This run uses the ASAP7 PDK with modified .lib files. The gates' delay, capacitance and power values were changed, so the results differ from those of the original ASAP7. The other PDK files (.lef, .gds, wire RC) are unchanged.

$ cat src/rtl/spi_pkg.sv
// Shared types and constants for the SPI master controller.
package spi_pkg;

    typedef enum logic [2:0] {
        IDLE  = 3'd0,
        SETUP = 3'd1,
        SHIFT = 3'd2,
        HOLD  = 3'd3,
        DONE  = 3'd4
    } spi_state_t;

    // All slaves deselected; bit k of the [0:3] bus is slave k.
    localparam logic [0:3] SS_NONE = 4'b1111;

    // Width of a down-counter that must hold n-1 (at least one bit).
    function automatic int cnt_w(input int n);
        return (n > 1) ? $clog2(n) : 1;
    endfunction

    // Active-low one-hot select for the given slave.
    function automatic logic [0:3] ss_decode(input logic [1:0] id);
        logic [0:3] sel;
        sel     = SS_NONE;
        sel[id] = 1'b0;
        return sel;
    endfunction

endpackage

$ cat src/rtl/spi_clk_gen.sv
// SCLK generator: half-period down-counter with rise/fall strobes.
// Held in reset (sclk low, counter reloaded) whenever en is low, so every
// enable window starts with a full low half-period.
module spi_clk_gen
    import spi_pkg::*;
#(
    parameter int CLK_DIV = 4
) (
    input  logic clk,
    input  logic rst,
    input  logic en,
    output logic sclk,
    output logic rise,
    output logic fall
);

    localparam int              CNT_W  = cnt_w(CLK_DIV);
    localparam logic [CNT_W-1:0] RELOAD = CNT_W'(CLK_DIV - 1);

    logic [CNT_W-1:0] cnt;
    logic             tick;

    assign tick = en && (cnt == '0);
    assign rise = tick && !sclk;
    assign fall = tick && sclk;

    // Half-period counter; sclk flips at the end of each half-period.
    always_ff @(posedge clk) begin
        if (rst || !en) begin
            cnt  <= RELOAD;
            sclk <= 1'b0;
        end else if (tick) begin
            cnt  <= RELOAD;
            sclk <= ~sclk;
        end else begin
            cnt  <= cnt - 1'b1;
        end
    end

endmodule

$ cat src/rtl/spi_master_ctrl.sv
// SPI mode-0 master, MSB first, four active-low slave selects.
// Build option: define SPI_LOOPBACK_EN to add the loopback input, which
// samples mosi instead of miso on rising sclk.
//
// state | meaning
// IDLE  | waiting for start; selects released
// SETUP | select asserted, first bit on mosi, CLK_DIV cycles
// SHIFT | sclk running for 2*DATA_W toggles
// HOLD  | select still asserted, sclk low, CLK_DIV cycles
// DONE  | select released, done pulse, rx_data updated
module spi_master_ctrl
    import spi_pkg::*;
#(
    parameter int DATA_W  = 8,
    parameter int CLK_DIV = 4
) (
    input  logic              clk,
    input  logic              rst,
    input  logic              start,
    input  logic [1:0]        slave_id,
    input  logic [DATA_W-1:0] tx_data,
`ifdef SPI_LOOPBACK_EN
    input  logic              loopback,
`endif
    input  logic              miso,
    output logic              sclk,
    output logic              mosi,
    output logic [0:3]        ss_n,
    output logic              busy,
    output logic              done,
    output logic [DATA_W-1:0] rx_data
);

    localparam int               WAIT_W   = cnt_w(CLK_DIV);
    localparam logic [WAIT_W-1:0] WAIT_RLD = WAIT_W'(CLK_DIV - 1);
    localparam int               TGL_W    = $clog2(2 * DATA_W);
    localparam logic [TGL_W-1:0]  TGL_LAST = TGL_W'(2 * DATA_W - 1);

    spi_state_t        state, state_nxt;
    logic [WAIT_W-1:0] wait_cnt;
    logic [TGL_W-1:0]  tgl_cnt;
    logic [DATA_W-1:0] tx_sh;
    logic [DATA_W-1:0] rx_sh;
    logic [1:0]        sel;
    logic              framing;
    logic              shift_en;
    logic              rise, fall;
    logic              sample;

    spi_clk_gen #(.CLK_DIV(CLK_DIV)) u_clk_gen (
        .clk  (clk),
        .rst  (rst),
        .en   (shift_en),
        .sclk (sclk),
        .rise (rise),
        .fall (fall)
    );

`ifdef SPI_LOOPBACK_EN
    assign sample = loopback ? mosi : miso;
`else
    assign sample = miso;
`endif

    assign mosi = framing ? tx_sh[DATA_W-1] : 1'b0;
    assign ss_n = framing ? ss_decode(sel) : SS_NONE;

    // State register.
    always_ff @(posedge clk) begin
        if (rst) state <= IDLE;
        else     state <= state_nxt;
    end

    // Next-state and per-state control outputs.
    always_comb begin
        state_nxt = state;
        framing   = 1'b0;
        shift_en  = 1'b0;
        busy      = 1'b0;
        done      = 1'b0;
        case (state)
            IDLE:  if (start) state_nxt = SETUP;
            SETUP: begin
                framing = 1'b1;
                busy    = 1'b1;
                if (wait_cnt == '0) state_nxt = SHIFT;
            end
            SHIFT: begin
                framing  = 1'b1;
                busy     = 1'b1;
                shift_en = 1'b1;
                // The final toggle is always a falling edge.
                if (fall && tgl_cnt == '0) state_nxt = HOLD;
            end
            HOLD: begin
                framing = 1'b1;
                busy    = 1'b1;
                if (wait_cnt == '0) state_nxt = DONE;
            end
            DONE: begin
                busy      = 1'b1;
                done      = 1'b1;
                state_nxt = IDLE;
            end
            default: state_nxt = IDLE;
        endcase
    end

    // Frame capture, phase timers, shift registers and result register.
    always_ff @(posedge clk) begin
        if (rst) begin
            wait_cnt <= WAIT_RLD;
            tgl_cnt  <= TGL_LAST;
            tx_sh    <= '0;
            rx_sh    <= '0;
            sel      <= 2'd0;
            rx_data  <= '0;
        end else begin
            case (state)
                IDLE: begin
                    if (start) begin
                        tx_sh    <= tx_data;
                        sel      <= slave_id;
                        rx_sh    <= '0;
                        wait_cnt <= WAIT_RLD;
                    end
                end
                SETUP: begin
                    if (wait_cnt == '0) begin
                        wait_cnt <= WAIT_RLD;
                        tgl_cnt  <= TGL_LAST;
                    end else begin
                        wait_cnt <= wait_cnt - 1'b1;
                    end
                end
                SHIFT: begin
                    if (rise) rx_sh <= {rx_sh[DATA_W-2:0], sample};
                    if (rise || fall) tgl_cnt <= tgl_cnt - 1'b1;
                    // Keep the last bit on mosi after the final falling edge.
                    if (fall && tgl_cnt != '0) tx_sh <= tx_sh << 1;
                end
                HOLD: begin
                    if (wait_cnt == '0) rx_data <= rx_sh;
                    else                wait_cnt <= wait_cnt - 1'b1;
                end
                default: ;
            endcase
        end
    end

endmodule

$ cat config.mk
export PLATFORM = asap7
export DESIGN_NAME = spi_master_ctrl
export DESIGN_NICKNAME = d
export VERILOG_FILES = /design/src/rtl/spi_pkg.sv /design/src/rtl/spi_clk_gen.sv /design/src/rtl/spi_master_ctrl.sv
export SDC_FILE = /design/constraint.sdc
export NUM_CORES = 1
export LEC_CHECK = 0
export ABC_CLOCK_PERIOD_IN_PS = 440
export BUFFER_PORTS_ARGS = -buffer_cell BUFx2_ASAP7_75t_R
export CAP_MARGIN = 25
export CORE_ASPECT_RATIO = 0.9
export CORE_UTILIZATION = 35
export CORNER = TC
export DETAILED_ROUTE_END_ITERATION = 7
export GPL_TIMING_DRIVEN = 0
export PLACE_DENSITY_LB_ADDON = 0.08
export RECOVER_POWER = 100
export SLEW_MARGIN = 15
export SYNTH_ARGS = -nofsm -noshare
export SYNTH_HDL_FRONTEND = slang
export SYNTH_SLANG_ARGS = --single-unit
export TC_NLDM_LIB_FILES = /design/modified/asap7sc7p5t_AO_RVT_TT_nldm_211120.lib /design/modified/asap7sc7p5t_INVBUF_RVT_TT_nldm_220122.lib /design/modified/asap7sc7p5t_OA_RVT_TT_nldm_211120.lib /design/modified/asap7sc7p5t_SIMPLE_RVT_TT_nldm_211120.lib /design/modified/asap7sc7p5t_SEQ_RVT_TT_nldm_220123.lib
$ cat constraint.sdc
# times in ps, capacitances in fF
create_clock -name clk -period 440 [get_ports clk]
set_input_delay 44 -clock clk [delete_from_list [all_inputs] [get_ports clk]]
set_output_delay 44 -clock clk [all_outputs]
set_load 5 [all_outputs]
$ cat asap7_excerpts/config.mk
# From asap7/config.mk (excerpt)
# A value set with ?= is a default, which the design's own settings replace.
export DONT_USE_CELLS          = *x1p*_ASAP7* *xp*_ASAP7*
export DONT_USE_CELLS          += SDF* ICG*
export PLACE_DENSITY ?= 0.60
export MIN_ROUTING_LAYER       ?= M2
export MIN_CLK_ROUTING_LAYER   ?= M4
export MAX_ROUTING_LAYER       ?= M7
$ cat asap7_excerpts/tech.lef
# From asap7/lef/asap7_tech_1x_201209.lef (excerpt)
LAYER M1
  TYPE ROUTING ;
  DIRECTION VERTICAL ;
  PITCH 0.036 ;
  WIDTH 0.018 ;
END M1
LAYER M2
  TYPE ROUTING ;
  DIRECTION HORIZONTAL ;
  WIDTH 0.018 ;
  PITCH 0.045 0.036 ;
END M2
LAYER M3
  TYPE ROUTING ;
  DIRECTION VERTICAL ;
  PITCH 0.036 ;
  WIDTH 0.018 ;
END M3
LAYER M4
  TYPE ROUTING ;
  DIRECTION HORIZONTAL ;
  PITCH 0.048 ;
  WIDTH 0.024 ;
END M4
LAYER M5
  TYPE ROUTING ;
  DIRECTION VERTICAL ;
  PITCH 0.048 ;
  WIDTH 0.024 ;
END M5
LAYER M6
  TYPE ROUTING ;
  DIRECTION HORIZONTAL ;
  PITCH 0.064 ;
  WIDTH 0.032 ;
END M6
LAYER M7
  TYPE ROUTING ;
  DIRECTION VERTICAL ;
  PITCH 0.064 ;
  WIDTH 0.032 ;
  TYPE ROUTING ;
  DIRECTION VERTICAL ;
END M7
# From asap7/lef/asap7sc7p5t_28_R_1x_220121a.lef (excerpt)
SITE asap7sc7p5t
  CLASS CORE ;
  SIZE 0.054 BY 0.270 ;
END asap7sc7p5t
$ cat asap7_excerpts/setRC.tcl
# From asap7/setRC.tcl (excerpt)
# Resistance in kohm and capacitance in fF, per um of wire. Final timing uses extracted values instead.
set_layer_rc -layer M2 -resistance 4.62311E-02 -capacitance 1.84542E-01
set_layer_rc -layer M3 -resistance 3.63251E-02 -capacitance 1.53955E-01
set_layer_rc -layer M4 -resistance 2.03083E-02 -capacitance 1.89434E-01
set_layer_rc -layer M5 -resistance 1.93005E-02 -capacitance 1.71593E-01
set_layer_rc -layer M6 -resistance 1.18619E-02 -capacitance 1.76146E-01
set_layer_rc -layer M7 -resistance 1.25311E-02 -capacitance 1.47030E-01
set_wire_rc -signal -resistance 3.23151E-02 -capacitance 1.73323E-01
set_wire_rc -clock -resistance 5.13971E-02 -capacitance 1.44549E-01
$ cat asap7_excerpts/modified/cells.lib
/* modified .lib (not the original values) */
/* Excerpt of the modified library that the flow read. Cells: for some kinds of gate, the type with
   the most total area after synthesis of the first run. Some cells of the worst setup path after
   synthesis of the first run are included. Delay tables are given for some arcs of that path, cut
   to the rows and columns near its slews and loads. Where several tables fit an arc's edges, the
   slowest sets its delay; tables that set no delay on this path are left out. The other tables are
   samples, cut to their first index points. All files have the units and conditions of the first.
   Other cells, attributes and tables are omitted. */
/* /design/modified/asap7sc7p5t_AO_RVT_TT_nldm_211120.lib (modified) */
library (asap7sc7p5t_AO_RVT_TT_nldm_211120) {
  delay_model : table_lookup;
  capacitive_load_unit (1,ff);
  leakage_power_unit : "1pW";
  time_unit : "1ps";
  voltage_unit : "1V";
  nom_voltage : 0.7;
  lu_table_template (delay_template_7x7_x1) {
    variable_1 : input_net_transition;
    variable_2 : total_output_net_capacitance;
  }
  power_lut_template (power_template_7x7_x1) {
    variable_1 : input_transition_time;
    variable_2 : total_output_net_capacitance;
  }
  cell (AO21x1_ASAP7_75t_R) {
    area : 0.08748;
    leakage_power () {
      value : 74.0131;
    }
    pin (Y) {
      direction : output;
      function : "(A1 * A2) + (B)";
      internal_power () {
        related_pin : "B";
        when : "(!A1 * !A2)";
        rise_power (power_template_7x7_x1) {
          index_1 ("5, 10, 20");
          index_2 ("0.72, 1.44, 2.88");
          values ( \
            "0.152619, 0.15874, 0.163752", \
            "0.146337, 0.152113, 0.157309", \
            "0.140182, 0.14505, 0.151607" \
          );
        }
      }
    }
    pin (A1) {
      direction : input;
      capacitance : 0.572706;
      rise_capacitance : 0.572706;
      fall_capacitance : 0.563903;
    }
    pin (A2) {
      direction : input;
      capacitance : 0.587121;
      rise_capacitance : 0.587121;
      fall_capacitance : 0.586698;
    }
    pin (B) {
      direction : input;
      capacitance : 0.587859;
      rise_capacitance : 0.581445;
      fall_capacitance : 0.587859;
    }
  }
  cell (AO22x2_ASAP7_75t_R) {
    area : 0.1458;
    pin (Y) {
      direction : output;
      function : "(A1 * A2) + (B1 * B2)";
      timing () {
        related_pin : "B2";
        timing_sense : positive_unate;
        timing_type : combinational;
        when : "(!A1 * A2 * B1)";
        cell_fall (delay_template_7x7_x1) {
          index_1 ("40, 80");
          index_2 ("1.44, 2.88");
          values ( \
            "56.8031, 62.3558", \
            "71.5689, 77.3483" \
          );
        }
      }
    }
    pin (A1) {
      direction : input;
      capacitance : 0.5255;
      rise_capacitance : 0.5255;
      fall_capacitance : 0.524422;
    }
    pin (A2) {
      direction : input;
      capacitance : 0.575438;
      rise_capacitance : 0.568679;
      fall_capacitance : 0.575438;
    }
    pin (B1) {
      direction : input;
      capacitance : 0.562492;
      rise_capacitance : 0.562492;
      fall_capacitance : 0.553876;
    }
    pin (B2) {
      direction : input;
      capacitance : 0.602438;
      rise_capacitance : 0.602407;
      fall_capacitance : 0.602438;
    }
  }
}
/* /design/modified/asap7sc7p5t_INVBUF_RVT_TT_nldm_220122.lib (modified) */
library (asap7sc7p5t_INVBUF_RVT_TT_nldm_211120) {
  lu_table_template (delay_template_7x7_x1) {
    variable_1 : input_net_transition;
    variable_2 : total_output_net_capacitance;
  }
  cell (BUFx2_ASAP7_75t_R) {
    area : 0.0729;
    leakage_power () {
      value : 115.962;
    }
    pin (Y) {
      direction : output;
      function : "A";
    }
    pin (A) {
      direction : input;
      capacitance : 0.764019;
      rise_capacitance : 0.764019;
      fall_capacitance : 0.763949;
    }
  }
  cell (BUFx6f_ASAP7_75t_R) {
    area : 0.1458;
    pin (Y) {
      direction : output;
      function : "A";
      timing () {
        related_pin : "A";
        timing_sense : positive_unate;
        timing_type : combinational;
        cell_fall (delay_template_7x7_x1) {
          index_1 ("10, 20, 40");
          index_2 ("5.76, 11.52");
          values ( \
            "20.5343, 24.4147", \
            "24.1833, 28.0641", \
            "30.4904, 34.506" \
          );
        }
      }
    }
    pin (A) {
      direction : input;
      capacitance : 1.7201;
      rise_capacitance : 1.71842;
      fall_capacitance : 1.7201;
    }
  }
  cell (INVx1_ASAP7_75t_R) {
    area : 0.04374;
    leakage_power () {
      value : 44.5082;
    }
    pin (Y) {
      direction : output;
      function : "!A";
      timing () {
        related_pin : "A";
        timing_sense : negative_unate;
        timing_type : combinational;
        cell_rise (delay_template_7x7_x1) {
          index_1 ("5, 10, 20");
          index_2 ("0.72, 1.44");
          values ( \
            "6.35458, 9.05395", \
            "8.00341, 10.6866", \
            "10.6657, 14.0471" \
          );
        }
      }
    }
    pin (A) {
      direction : input;
      capacitance : 0.669522;
      rise_capacitance : 0.669522;
      fall_capacitance : 0.669219;
    }
  }
}
/* /design/modified/asap7sc7p5t_OA_RVT_TT_nldm_211120.lib (modified) */
library (asap7sc7p5t_OA_RVT_TT_nldm_211120) {
  lu_table_template (delay_template_7x7_x1) {
    variable_1 : input_net_transition;
    variable_2 : total_output_net_capacitance;
  }
  power_lut_template (power_template_7x7_x1) {
    variable_1 : input_transition_time;
    variable_2 : total_output_net_capacitance;
  }
  cell (OA211x2_ASAP7_75t_R) {
    area : 0.11664;
    leakage_power () {
      value : 175.875;
    }
    pin (Y) {
      direction : output;
      function : "(A1 * B * C) + (A2 * B * C)";
      timing () {
        related_pin : "B";
        timing_sense : positive_unate;
        timing_type : combinational;
        when : "(A1 * !A2 * C)";
        cell_rise (delay_template_7x7_x1) {
          index_1 ("10, 20");
          index_2 ("1.44, 2.88");
          values ( \
            "27.0332, 31.0095", \
            "29.3293, 33.3037" \
          );
        }
      }
      internal_power () {
        related_pin : "C";
        when : "(!A1 * A2 * B)";
        rise_power (power_template_7x7_x1) {
          index_1 ("5, 10");
          index_2 ("1.44, 2.88, 5.76");
          values ( \
            "0.288273, 0.297742, 0.30984", \
            "0.285253, 0.294935, 0.307865" \
          );
        }
      }
    }
    pin (A1) {
      direction : input;
      capacitance : 0.732138;
      rise_capacitance : 0.724685;
      fall_capacitance : 0.732138;
    }
    pin (A2) {
      direction : input;
      capacitance : 0.775362;
      rise_capacitance : 0.774976;
      fall_capacitance : 0.775362;
    }
    pin (B) {
      direction : input;
      capacitance : 0.590718;
      rise_capacitance : 0.590718;
      fall_capacitance : 0.581323;
    }
    pin (C) {
      direction : input;
      capacitance : 0.606681;
      rise_capacitance : 0.606681;
      fall_capacitance : 0.593784;
    }
  }
}
/* /design/modified/asap7sc7p5t_SIMPLE_RVT_TT_nldm_211120.lib (modified) */
library (asap7sc7p5t_SIMPLE_RVT_TT_nldm_211120) {
  lu_table_template (delay_template_7x7_x1) {
    variable_1 : input_net_transition;
    variable_2 : total_output_net_capacitance;
  }
  cell (AND3x1_ASAP7_75t_R) {
    area : 0.08748;
    leakage_power () {
      value : 117.889;
    }
    pin (Y) {
      direction : output;
      function : "(A * B * C)";
      timing () {
        related_pin : "A";
        timing_sense : positive_unate;
        timing_type : combinational;
        cell_rise (delay_template_7x7_x1) {
          index_1 ("5, 10, 20");
          index_2 ("0.72, 1.44");
          values ( \
            "22.1222, 25.9425", \
            "23.431, 27.299", \
            "26.3258, 30.0825" \
          );
        }
      }
    }
    pin (A) {
      direction : input;
      capacitance : 0.690013;
      rise_capacitance : 0.689249;
      fall_capacitance : 0.690013;
    }
    pin (B) {
      direction : input;
      capacitance : 0.647028;
      rise_capacitance : 0.647028;
      fall_capacitance : 0.633088;
    }
    pin (C) {
      direction : input;
      capacitance : 0.646179;
      rise_capacitance : 0.646179;
      fall_capacitance : 0.630954;
    }
  }
  cell (NAND2x1_ASAP7_75t_R) {
    area : 0.08748;
    leakage_power () {
      value : 99.4467;
    }
    pin (Y) {
      direction : output;
      function : "(!A) + (!B)";
      timing () {
        related_pin : "B";
        timing_sense : negative_unate;
        timing_type : combinational;
        cell_rise (delay_template_7x7_x1) {
          index_1 ("10, 20, 40");
          index_2 ("0.72, 1.44");
          values ( \
            "8.84094, 11.4567", \
            "11.5783, 14.5985", \
            "15.465, 19.5857" \
          );
        }
      }
    }
    pin (A) {
      direction : input;
      capacitance : 1.40606;
      rise_capacitance : 1.40606;
      fall_capacitance : 1.35464;
    }
    pin (B) {
      direction : input;
      capacitance : 1.40627;
      rise_capacitance : 1.40416;
      fall_capacitance : 1.40627;
    }
  }
  cell (NAND2x2_ASAP7_75t_R) {
    area : 0.1458;
    pin (Y) {
      direction : output;
      function : "(!A) + (!B)";
      timing () {
        related_pin : "B";
        timing_sense : negative_unate;
        timing_type : combinational;
        cell_rise (delay_template_7x7_x1) {
          index_1 ("40, 80, 160, 320");
          index_2 ("2.88, 5.76, 11.52");
          values ( \
            "19.7024, 26.1714, 36.5503", \
            "26.8811, 35.5913, 48.7224", \
            "37.0136, 48.9178, 67.3595", \
            "51.4719, 67.9671, 93.1213" \
          );
        }
      }
    }
    pin (A) {
      direction : input;
      capacitance : 2.72931;
      rise_capacitance : 2.72931;
      fall_capacitance : 2.62351;
    }
    pin (B) {
      direction : input;
      capacitance : 2.89612;
      rise_capacitance : 2.89416;
      fall_capacitance : 2.89612;
    }
  }
  cell (NOR2x1_ASAP7_75t_R) {
    area : 0.08748;
    leakage_power () {
      value : 50.0583;
    }
    pin (Y) {
      direction : output;
      function : "(!A * !B)";
    }
    pin (A) {
      direction : input;
      capacitance : 1.13154;
      rise_capacitance : 1.08903;
      fall_capacitance : 1.13154;
    }
    pin (B) {
      direction : input;
      capacitance : 1.14941;
      rise_capacitance : 1.14941;
      fall_capacitance : 1.14662;
    }
  }
  cell (NOR2x2_ASAP7_75t_R) {
    area : 0.1458;
    pin (Y) {
      direction : output;
      function : "(!A * !B)";
      timing () {
        related_pin : "B";
        timing_sense : negative_unate;
        timing_type : combinational;
        cell_fall (delay_template_7x7_x1) {
          index_1 ("40, 80");
          index_2 ("5.76, 11.52");
          values ( \
            "28.1868, 39.17", \
            "37.7537, 52.3094" \
          );
        }
      }
    }
    pin (A) {
      direction : input;
      capacitance : 2.18179;
      rise_capacitance : 2.10478;
      fall_capacitance : 2.18179;
    }
    pin (B) {
      direction : input;
      capacitance : 2.31744;
      rise_capacitance : 2.31744;
      fall_capacitance : 2.30918;
    }
  }
  cell (OR3x1_ASAP7_75t_R) {
    area : 0.08748;
    leakage_power () {
      value : 95.8229;
    }
    pin (Y) {
      direction : output;
      function : "(A) + (B) + (C)";
      timing () {
        related_pin : "A";
        timing_sense : positive_unate;
        timing_type : combinational;
        cell_rise (delay_template_7x7_x1) {
          index_1 ("5, 10");
          index_2 ("0.72, 1.44, 2.88");
          values ( \
            "16.6309, 20.4562, 27.7259", \
            "18.7255, 22.5436, 29.8248" \
          );
        }
      }
    }
    pin (A) {
      direction : input;
      capacitance : 0.597424;
      rise_capacitance : 0.597424;
      fall_capacitance : 0.595306;
    }
    pin (B) {
      direction : input;
      capacitance : 0.558593;
      rise_capacitance : 0.54716;
      fall_capacitance : 0.558593;
    }
    pin (C) {
      direction : input;
      capacitance : 0.558881;
      rise_capacitance : 0.546383;
      fall_capacitance : 0.558881;
    }
  }
  cell (XNOR2x2_ASAP7_75t_R) {
    area : 0.16038;
    leakage_power () {
      value : 134.826;
    }
    pin (Y) {
      direction : output;
      function : "(A * B) + (!A * !B)";
      timing () {
        related_pin : "A";
        timing_sense : positive_unate;
        timing_type : combinational;
        when : "B";
        cell_rise (delay_template_7x7_x1) {
          index_1 ("5, 10, 20");
          index_2 ("1.44, 2.88");
          values ( \
            "33.5162, 39.1725", \
            "35.2833, 40.9389", \
            "38.7241, 44.361" \
          );
        }
      }
    }
    pin (A) {
      direction : input;
      capacitance : 1.14773;
      rise_capacitance : 1.1427;
      fall_capacitance : 1.14773;
    }
    pin (B) {
      direction : input;
      capacitance : 1.10961;
      rise_capacitance : 1.10961;
      fall_capacitance : 0.986209;
    }
  }
}
/* /design/modified/asap7sc7p5t_SEQ_RVT_TT_nldm_220123.lib (modified) */
library (asap7sc7p5t_SEQ_RVT_TT_nldm_220123) {
  lu_table_template (delay_template_7x7) {
    variable_1 : input_net_transition;
    variable_2 : total_output_net_capacitance;
  }
  power_lut_template (passive_power_template_7x1) {
    variable_1 : input_transition_time;
  }
  cell (DFFHQNx1_ASAP7_75t_R) {
    area : 0.2916;
    leakage_power () {
      value : 241.224;
    }
    pin (QN) {
      direction : output;
      function : "IQN";
      timing () {
        related_pin : "CLK";
        timing_sense : non_unate;
        timing_type : rising_edge;
        cell_fall (delay_template_7x7) {
          index_1 ("5, 10");
          index_2 ("5.76, 11.52, 23.04");
          values ( \
            "116.335, 149.965, 212.153", \
            "119.169, 152.79, 215.007" \
          );
        }
      }
    }
    pin (CLK) {
      direction : input;
      capacitance : 0.465241;
      rise_capacitance : 0.464978;
      fall_capacitance : 0.465241;
      internal_power () {
        when : "(!D * !QN)";
        fall_power (passive_power_template_7x1) {
          index_1 ("5, 10");
          values ( \
            "0.711558, 0.707302" \
          );
        }
      }
    }
    pin (D) {
      direction : input;
      capacitance : 0.547646;
      rise_capacitance : 0.547646;
      fall_capacitance : 0.544592;
    }
    ff (IQN,IQNN) {
      clocked_on : "CLK";
      next_state : "!D";
    }
  }
}
The following results are with the modified .lib, not the original.
---- Yosys cells after proc, flatten, opt, wreduce, memory -nomap -nowiden ----
Cells that the tools add are included.
cells by class
  $add $sub $neg .......................... 3
  $lt $le $gt $ge ......................... 2
  equality and inequality tests ........... 12
  muxes and demuxes ....................... 26
  bitwise logic cells ..................... 3
  reductions and logical operators ........ 28
operators by type and width
  cell                                                                   number
  8-bit two-way mux                                                      4
  8-bit case mux with 2 select lines                                     2
  2-bit inequality test, second input constant                           8
  3-bit two-way mux                                                      4
  4-bit two-way mux                                                      3
  3-bit case mux with 4 select lines                                     1
  3-bit AND reduction                                                    4
  4-bit case mux with 2 select lines                                     1
  3-bit by 2-bit equality test with 1-bit output, second input constant  2
  1-bit logical AND                                                      6
  1-bit two-way mux                                                      6
  2-bit two-way mux                                                      3
  2-bit case mux with 3 select lines                                     1
  2-bit logical NOT                                                      2
  4-bit logical NOT                                                      1
  4-bit NOT                                                              1
  2-bit AND reduction                                                    2
  4-bit AND reduction                                                    1
  2-bit nonzero test                                                     2
  4-bit nonzero test                                                     1
  4-bit OR reduction                                                     1
  2-bit by 1-bit subtractor with 2-bit output, second input constant     2
  4-bit by 1-bit subtractor with 4-bit output, second input constant     1
  3-bit by 1-bit equality test with 1-bit output, second input constant  1
  other kinds (12)                                                       14
word-level totals
  register bits after elaboration ......... 38
  output and inout port bits .............. 16

---- Longest topological paths before layout ----
Gate-level depths: netlist of the first run.
  depth in word-level cells ............... 7
  mapped depth ............................ 7
  mapped depth without buffers ............ 5

---- By module ----
Synthesis of the first run repeated with hierarchy kept, for this count alone.
unflattened totals
  cells, all modules ...................... 231
  area total of the unflattened synthesis .. 28.723 sq um
by module, submodules not included
  module           times used  cells an instance  area each (sq um)  sequential area each (sq um)
  spi_master_ctrl  1           217                26.813             10.206
  spi_clk_gen      1           14                 1.910              0.875

---- Worst setup path after synthesis of the first run ----
Ideal clock, no wire load.
  path kind ............................... reg-to-reg
  start point ............................. register state[0]
  end point ............................... register tx_sh[1]
  setup time .............................. 32.7 ps
  arrival ................................. 352.3 ps
  path slack .............................. 55.0 ps
  cell stages (with the launch flop) ...... 8
  path buffers ............................ 2
  cells stage by stage .................... DFFHQNx1 NAND2x2 NOR2x2 AO22x2 BUFx6f BUFx4f NAND2x1 OA211x2
on the way
  word-level cells in the longest chain between the ends .. 7
RTL lines
  what                                            RTL line                                       RTL
  start, declared                                 spi_master_ctrl.sv:39                          spi_state_t state, state_nxt;
  start signal, assigned                          spi_master_ctrl.sv:71                          else state <= state_nxt;
  3-bit by 2-bit equality test with 1-bit output  spi_master_ctrl.sv:81, spi_master_ctrl.sv:119
  1-bit two-way mux                               spi_master_ctrl.sv:81                          case (state)
  1-bit logical AND                               spi_clk_gen.sv:23                              assign tick = en && (cnt == '0);
  1-bit logical AND                               spi_clk_gen.sv:25                              assign fall = tick && sclk;
  1-bit logical AND                               spi_master_ctrl.sv:140                         if (fall && tgl_cnt != '0) tx_sh <= tx_sh << 1;
  2-bit inequality test (no source line)          --
  3-bit AND reduction (no source line)            --
  end signal, assigned                            spi_master_ctrl.sv:122                         tx_sh <= tx_data;
  end signal, assigned                            spi_master_ctrl.sv:140
  end, declared                                   spi_master_ctrl.sv:42                          logic [DATA_W-1:0] tx_sh;
Several ways; a longest one is shown, not always the timed one.
A chain may end at the register's enable or synchronous reset.

---- Worst setup path after layout of the first run ----
Ends and elaborated chain as after synthesis.

---- Cells and area after synthesis of the first run, for the excerpt's cell types ----
cells by type
  cell type         number  area of all instances (sq um)
  DFFHQNx1          38      11.081
  AO21x1            24      2.100
  OA211x2           18      2.100
  NOR2x1            19      1.662
  NAND2x1           18      1.575
  INVx1             26      1.137
  AND3x1            11      0.962
  OR3x1             11      0.962
  BUFx2             6       0.437
  XNOR2x2           2       0.321
  AO22x2            1       0.146
  BUFx6f            1       0.146
  NAND2x2           1       0.146
  NOR2x2            1       0.146
  other types (13)  35      3.674
  total             212     26.594

---- Cell delays on the worst setup path before layout of the first run ----
Ideal clock, no wire load.
launch
  path kind ............................... reg-to-reg
  launch clock arrival .................... 0.0 ps
arc by arc
  cell type  pins       transitions   input slew (ps)  fanout  load (fF)  arc delay (ps)
  DFFHQNx1   CLK to QN  rise to fall  0.0              7       7.61       124.3
  NAND2x2    B to Y     fall to rise  105.4            8       7.14       43.4
  NOR2x2     B to Y     rise to fall  49.8             9       5.93       30.9
  AO22x2     B2 to Y    fall to fall  52.1             1       1.72       62.4
  BUFx6f     A to Y     fall to fall  21.1             6       6.70       25.2
  BUFx4f     A to Y     fall to fall  12.9             10      10.02      28.0
  NAND2x1    B to Y     fall to rise  22.0             1       0.59       11.4
  OA211x2    B to Y     rise to rise  19.6             1       0.55       26.8
at the end point
  arrival ................................. 352.3 ps
  required time ........................... 407.3 ps
  path slack .............................. 55.0 ps

The following results are with the modified .lib, not the original.
==> flow_summary.yaml, run 1 <==
run_status:
  status: "completed"
route:
  first_pass_iters: 3
  routed_wl_um: 505
  drtIter0Drc: 69
  vias: 1928
  wl_per_cell_um: 1.63
  drc: 0
  via_per_inst: 6.22
  final_antenna_net_count: 0
synth:
  syn_nets: 226
  ys.flop_type: "DFFHQNx1"
  synth_area_per_cell_um2: 0.125
  synth-seq-cells: 38
  netlist.area_leader.share_pct: 41.7
  synth.cell_area_um2: 26.6
  netlist_instances: 212
  ys_async_sr_fraction_pct: 0
  yosysTopAreaCell: "DFFHQNx1"
  synth_cell_type_count: 27
  ys_seq_area_share_pct: 41.7
  yosys_warnings: 1
  netlist_top_cells_area: "DFFHQNx1 42%, AO21x1 7.9%, OA211x2 7.9%, NOR2x1 6.3%, NAND2x1 5.9%"
flow_run:
  max-cap-violations: 0
clock_tree:
  htreeDepth: 2
  path_clk_slew_ps: 36
  cts_tree: "built"
  root_buffer: "BUFx2"
  numCtsBuffers: 5
  clkSinkCount: 38
  clk_latency_ps: 58
  clk_path_buf_depth: 2
timing:
  slew_violations: 0
  relSlewSlack_pct: 66.5
  max_freq_mhz: 2360
  rsz0062_at_grt: "no"
  period_minus_slack_ps: 423
  setup_violations: 0
  finalCritPeriodShare_pct: 96.2
  setup_slack_ps: 16.6
  hold_violations: 0
  fin_setup_tns_ps: 0
  skew_ps: 5.61
  tightest_slew_ps: 107
die:
  die_x_um: 11.2
  coreArea_um2: 73.9
  start_util_pct: 36.0
  core.rowCount: 30
  fp.dieArea_um2: 115
  io_pins: 30
  die_height_um: 10.3
power_and_ir_drop:
  p_sw_share_pct: 21.5
  p_comb_share_pct: 11.5
  pwr-share-clk_pct: 31.4
  seq_power_share_pct: 57.0
  leakage_nw: 26.1
  ir_worst_vdd_mv: 1.74
  p_int_w: 0.000182
  power_w: 0.000232
  power-per-cell-area_mw_per_mm2: 7430
  p_sw_w: 0.0000498
placed_design:
  io_buffer_count: 29
  place_area_um2: 30.5
  dp.cells: 301
  pre_cts_ws_ps: 26.9
  place.gp.congestion: 0.518
  hpwl_um: 370
setup_path:
  cp_slowest_cell: "DFFHQNx2"
  crit_required_ps: 481
  max_stage_delay_ps: 139
  crit_top_cell: "NAND2x1"
  cp-start-kind: "flop"
  cp_cell_sequence: "NAND2x1 > NOR2x2 > AO22x1 > BUFx6f > BUFx3 > NAND2x1 > OA211x2"
  cp-end-kind: "flop"
  worst-path-buf-inv: 2
  crit_arrival_ps: 464
  critPathMaxFanout: 10
  cp_top_family: "flip-flops"
  crit_type: "reg2reg"
finish:
  layout_commonest_cell: "BUFx2"
  final_area_um2: 31.2
  nets: 263
  final_cell_count_no_fill: 310
  syn_to_final_growth_pct: 17.2
  antenna_cells: 0
  layout-drive-gt1-share_pct: 34.0
  final_cell_mix: "41 x BUFx2, 35 x DFFHQNx1, 26 x INVx1"
global_route:
  grt_pass1_wl_um: 807
  grtUsagem4_pct: 2.30
  m3_usage_pct: 9.05
  m2_usage_pct: 13.9
  first_global_vias: 1761
  top_usage_layer: "M2"
  grtUsageTotal_pct: 5.52
  grt_max_degree: 12
  gr-total-overflow: 0
min_path:
  hold_path.class: "in2reg"
## sequential cells by signal, indices dropped and copies added, names as in the netlist
register,cells
rx_sh,8
u_clk_gen.sclk,1
u_clk_gen.cnt,2
sel,2
tx_sh,8
state,3
wait_cnt,2
tgl_cnt,4
rx_data,8
## metal layers
layer	wire [um]	part of all wire [%]
M2	226	45
M3	217	43
M4	40	7.9
M5	20	4.0
M6	0	0
M7	0	0
## cell usage after synthesis (3+ instances only)
cell type  instances
DFFHQNx1          38
INVx1             26
AO21x1            24
NOR2x1            19
NAND2x1           18
OA211x2           18
AND3x1            11
OR3x1             11
OR4x1              7
BUFx2              6
AND4x1             5
OA21x2             5
OR2x2              4
AND2x2             3
AOI21x1            3
## power groups by stage
stage / Clock (W) / Combinational [W] / Sequential (W)
after floorplan: 0 / 0.0000213 / 0.000138
after global placement: 0 / 0.0000273 / 0.000138
after detailed placement: 0 / 0.0000273 / 0.000138
after CTS: 0.0000740 / 0.0000274 / 0.000132
after global routing: 0.0000768 / 0.0000279 / 0.000132
final: 0.0000728 / 0.0000267 / 0.000132
## kinds of logic after synthesis
logic type,Yosys count,share of synthesized area [%]
buf+inv,36,7.57
xor+xnor,3,1.81
simple gates,81,28.0
compound gates,54,20.9
flops,38,41.7
## stage by stage
| stage | util, % | hold slack, ps |
|---|---|---|
| final | 42.2 | 7.72 |
| after global routing | 42.2 | 3.43 |
| after CTS | 42.3 | 5.76 |
| after detailed placement | 41.2 | 81.3 |
| after global placement | 41.2 | 80.9 |
| after floorplan | - | 61.4 |
## area by class of cell
class                   instances  area, um^2
fillers                       372        42.7
multi-input cells             138        13.4
flip-flops and latches         38        11.1
repair buffers                 30        2.20
well taps                      60        1.75
inverters                      26        1.14
plain buffers                  10       0.831
clock buffers                   8       0.714
## final timing paths
check	start	endpoint	slack, ps	cells after the start
setup reg to reg	state[0]	tx_sh[1]	17	7
hold / removal	tx_data[0]	tx_sh[0]	8	2
setup / recovery	state[0]	tx_sh[1]	17	7
hold reg to reg	rx_sh[7]	rx_sh[7]	94	2
## timing repair
item,CTS,global route
hold buffers,0,0
pin swaps,0,0
setup buffers,1,0
resized for setup,2,1
setup endpoints to repair,4,1
(Power assumes the default switching activity.)
==> run 2, diff against run 1 <==
- PLACE_DENSITY: unset -> 0.63
- PLACE_DENSITY_LB_ADDON: 0.08 -> unset
The following results are with the modified .lib, not the original.
==> run 2 against run 1 <==
Maximum frequency decreased by 0.93%. Flip-flop and latch count unchanged. Clock skew increased by 0.17 ps. Wire length decreased by 5.3%. Worst setup slack got worse by 4.0 ps. Clock-buffer cell count decreased by 1. Largest cell class unchanged. Register-to-register slack got worse by 4 ps. Core utilization about the same. Final area about the same. Non-clock buffer count unchanged. Critical endpoint is now tx_sh[2].
==> flow_summary.yaml, run 2 (synthesis results as in run 1) <==
run_status:
  status: "completed"
timing:
  period_minus_slack_ps: 427
  rsz0062_at_grt: "no"
  hold-worst-slack_ps: 7.21
  hold_violations: 0
  relSlewSlack_pct: 57.0
  tightest_slew_ps: 138
  finalCritPeriodShare_pct: 97.1
  skew_ps: 5.78
  fin_setup_tns_ps: 0
  setup_violations: 0
  slew_violations: 0
  setup_slack_ps: 12.6
  max_freq_mhz: 2340
route:
  first_pass_iters: 3
  drtIter0Drc: 53
  vias: 1871
  final_antenna_net_count: 0
  via_per_inst: 6.04
  drc: 0
  routed_wl_um: 478
  wl_per_cell_um: 1.54
die:
  start_util_pct: 36.0
  die_height_um: 10.3
  die_x_um: 11.2
  fp.dieArea_um2: 115
  io_pins: 30
  coreArea_um2: 73.9
  core.rowCount: 30
clock_tree:
  cts_tree: "built"
  numCtsBuffers: 5
  htreeDepth: 2
  clk_path_buf_depth: 2
  root_buffer: "BUFx2"
  hold_buffers: 0
  path_clk_slew_ps: 37
  clk_latency_ps: 59
  clkSinkCount: 38
setup_path:
  r2r_end: "tx_sh[2]"
  cp-start-kind: "flop"
  crit_arrival_ps: 469
  cp-end-kind: "flop"
  crit_type: "reg2reg"
  ff2ff_path_depth: 7
  worst-path-buf-inv: 2
  crit_required_ps: 482
  cp_cell_sequence: "NAND2x2 > NOR2x1 > AO22x1 > BUFx6f > BUFx4f > NAND2x1 > OA211x2"
  cp_top_family: "flip-flops"
  r2r_start: "state[0]"
  max_stage_delay_ps: 147
  critPathMaxFanout: 10
  reg2reg_slack_ps: 13
  cp_slowest_cell: "DFFHQNx1"
finish:
  antenna_cells: 0
  layout-drive-gt1-share_pct: 33.6
  final_cell_mix: "41 x BUFx2, 36 x DFFHQNx1, 26 x INVx1"
  reg_top3: "rx_data (8), rx_sh (8), tx_sh (8)"
  fillers: 399
  final_util_pct: 42.1
  syn_to_final_growth_pct: 17.2
  layout_commonest_cell: "BUFx2"
  nets: 263
placed_design:
  pre_cts_ws_ps: 31.8
  place.gp.congestion: 0.519
  io_buffer_count: 29
  hpwl_um: 353
global_route:
  first_global_vias: 1806
  grtUsageTotal_pct: 5.30
  grt_pass1_wl_um: 792
  grt_max_degree: 13
  gr-total-overflow: 0
flow_run:
  max-cap-violations: 0
min_path:
  hold_path.class: "in2reg"
  hold_end: "tx_sh[0]"
  min-delay-start: "tx_data[0]"
  hold_depth: 2
power_and_ir_drop:
  ir_worst_vdd_mv: 2.06
  power-per-cell-area_mw_per_mm2: 7250
  power_w: 0.000226
  leakage_nw: 26.0
-- run 2: stage by stage --
step / cells / cell area [um^2]
3_5_place_dp: 301 / 30.5
5_1_grt: 310 / 31.2
3_3_place_gp: 301 / 30.5
2_1_floorplan: 212 / 26.6
4_1_cts: 310 / 31.2
6_report: 310 / 31.2
-- run 2: power by group --
group	leakage [nW]	internal, W	switching [W]
clock network	0.625	0.0000312	0.0000357
logic	16.5	0.0000141	0.0000126
registers	8.87	0.000129	0.00000296
total	26.0	0.000174	0.0000513
-- run 2: final cells by class --
cell class,count,area [um^2],share of cell area [%]
buffer,10,0.860,2.76
clock buffer,7,0.598,1.92
clock inverter,1,0.0875,0.281
inverter,26,1.14,3.65
multi-input combinational,138,13.4,43.1
sequential,38,11.1,35.7
tap,60,1.75,5.62
timing repair buffer,30,2.20,7.07
-- run 2: how the worst max path moves through the flow --
stage	from	endpoint	slack [ps]	depth (start not counted)
global route	state[0]	tx_sh[1]	2	7
floorplan	state[0]	tx_sh[1]	55	7
detailed placement	state[0]	tx_sh[2]	32	7
finish	state[0]	tx_sh[2]	13	7
global placement	state[0]	tx_sh[1]	33	7
CTS	state[2]	ss_n[3]	0.9	4
-- run 2: per-layer routing --
metal	track usage (%)	share of wire [%]	wire, um
M3	9.15	45	213
M4	1.84	5.6	27
M2	12.7	45	213
M7	0	0	0
M5	2.46	5.0	24
M6	0	0	0
-- run 2: timing repair --
| item | in CTS | in global routing |
|---|---|---|
| setup buffers | 1 | 0 |
| resized for setup | 1 | 1 |
| setup endpoints to repair | 4 | 4 |
| gates cloned | 0 | 0 |
==> run 3, diff against run 2 <==
- CORE_UTILIZATION: 35 -> 50
- PLACE_DENSITY: 0.63 -> 0.81
The following results are with the modified .lib, not the original.
==> run 3 against run 2 <==
Clock power shrank 25%. Via count grew 3.9%. Combinational power is essentially flat. Global-route usage grew 1.7 points. Non-clock buffer count is the same. Sequential share of layout area grew 0.59 points. Worst setup slack gained 2.8 ps. Critical path type unchanged.
==> flow_summary.yaml, run 3 (synthesis results as in run 1) <==
power_and_ir_drop:
  seq_power_share_pct: 63.3
  pwr-share-clk_pct: 23.9
  p_sw_w: 0.0000478
  ir_worst_vdd_mv: 1.54
  p_int_w: 0.000161
  p_sw_share_pct: 22.9
  leakage_nw: 25.8
  p_comb_share_pct: 12.8
  power-per-cell-area_mw_per_mm2: 6820
timing:
  slew_violations: 0
  tightest_slew_ps: 140
  finalCritPeriodShare_pct: 96.5
  period_minus_slack_ps: 425
  skew_ps: 5.70
  hold_violations: 0
  max_freq_mhz: 2360
  hold-worst-slack_ps: 10.6
  rsz0062_at_grt: "no"
  relSlewSlack_pct: 56.4
  setup_violations: 0
  fin_setup_tns_ps: 0
min_path:
  hold_depth: 2
  hold_path.class: "in2reg"
  min-delay-start: "tx_data[0]"
  hold_end: "tx_sh[0]"
clock_tree:
  numCtsBuffers: 5
  hold_buffers: 0
  clkSinkCount: 38
  htreeDepth: 2
  clk_latency_ps: 58
  path_clk_slew_ps: 36
  root_buffer: "BUFx2"
  cts_tree: "built"
  clk_path_buf_depth: 2
finish:
  syn_to_final_growth_pct: 15.2
  layout_commonest_cell: "BUFx2"
  layout-drive-gt1-share_pct: 32.9
  nets: 263
  final_area_um2: 30.6
  final_cell_mix: "41 x BUFx2, 36 x DFFHQNx1, 28 x INVx1"
  final_cell_count_no_fill: 299
  antenna_cells: 0
  final_util_pct: 59.6
  reg_top3: "rx_data (8), rx_sh (8), tx_sh (8)"
route:
  route.m3.wl_um: 207
  final_antenna_net_count: 0
  routed_wl_um: 455
  wl_per_cell_um: 1.52
  dr_wl_m4_um: 32
  drtIter0Drc: 31
  m2_length_um: 189
  drc: 0
  vias: 1944
  first_pass_iters: 3
  via_per_inst: 6.50
die:
  io_pins: 30
  start_util_pct: 51.7
  die_height_um: 8.92
  core.rowCount: 25
  fp.dieArea_um2: 86.4
  die_x_um: 9.69
  coreArea_um2: 51.4
setup_path:
  crit_type: "reg2reg"
  r2r_start: "state[0]"
  cp-start-kind: "flop"
  reg2reg_slack_ps: 15
  critPathMaxFanout: 10
  ff2ff_path_depth: 7
  cp-end-kind: "flop"
  crit_required_ps: 480
  r2r_end: "tx_sh[4]"
  crit_arrival_ps: 464
global_route:
  first_global_vias: 1809
  grt_pass1_wl_um: 758
  gr-total-overflow: 0
  grtUsageTotal_pct: 6.96
  grt_max_degree: 11
placed_design:
  dp.cells: 291
  io_buffer_count: 29
  place_area_um2: 30.2
  hpwl_um: 339
  place.gp.congestion: 0.543
run_status:
  status: "completed"
flow_run:
  max-cap-violations: 0
-- run 3: cell count changes in the layout (fill, tap and decap cells not counted), sizes merged --
cell / before / now
INV: 27 / 28
BUF: 47 / 45
-- run 3: power by group through the flow --
stage	registers [W]	clock network, W	logic, W
floorplan	0.000138	0	0.0000213
global placement	0.000138	0	0.0000268
detailed placement	0.000138	0	0.0000270
CTS	0.000132	0.0000502	0.0000271
global route	0.000132	0.0000530	0.0000277
finish	0.000132	0.0000500	0.0000268
-- run 3: what timing repair did --
action	in CTS	in global routing
setup endpoints to repair	4	4
gates resized for setup	1	1
pin swaps	0	0
setup buffers	1	0
-- run 3: final cells by class --
cell class / instances / area, um^2
inverters: 26 / 1.14
repair buffers: 30 / 2.20
clock buffers: 5 / 0.365
plain buffers: 10 / 0.860
flip-flops and latches: 38 / 11.1
well taps: 50 / 1.46
clock inverters: 2 / 0.0875
multi-input cells: 138 / 13.4
fillers: 301 / 20.7
-- run 3: worst max-delay path, stage by stage, from the launching register on --
cell,delay [ps]
DFFHQNx1,147
NAND2x2,45
NOR2x1,48
AO22x2,67
BUFx6f,26
BUFx4f,29
NAND2x1,13
OA211x2,27
-- run 3: worst max-delay path by stage --
stage                  start  depth (start not counted)       end
floorplan           state[0]                          7  tx_sh[1]
global placement    state[0]                          7  tx_sh[3]
detailed placement  state[0]                          7  tx_sh[2]
CTS                 state[2]                          4   ss_n[2]
global route        state[0]                          3   ss_n[3]
finish              state[0]                          7  tx_sh[4]
-- run 3: per-layer routing --
metal	GRT usage, %	share of wire (%)
M7	0	0
M6	0	0
M5	3.37	5.7
M4	2.59	7.0
M3	12.7	45
M2	15.5	42
-- run 3: metrics by stage --
stage	setup slack [ps]	total power [W]
finish	15.4	0.000209
global route	5.66	0.000213
detailed placement	32.0	0.000165
global placement	34.0	0.000165
floorplan	55.0	0.000159
CTS	0.855	0.000210
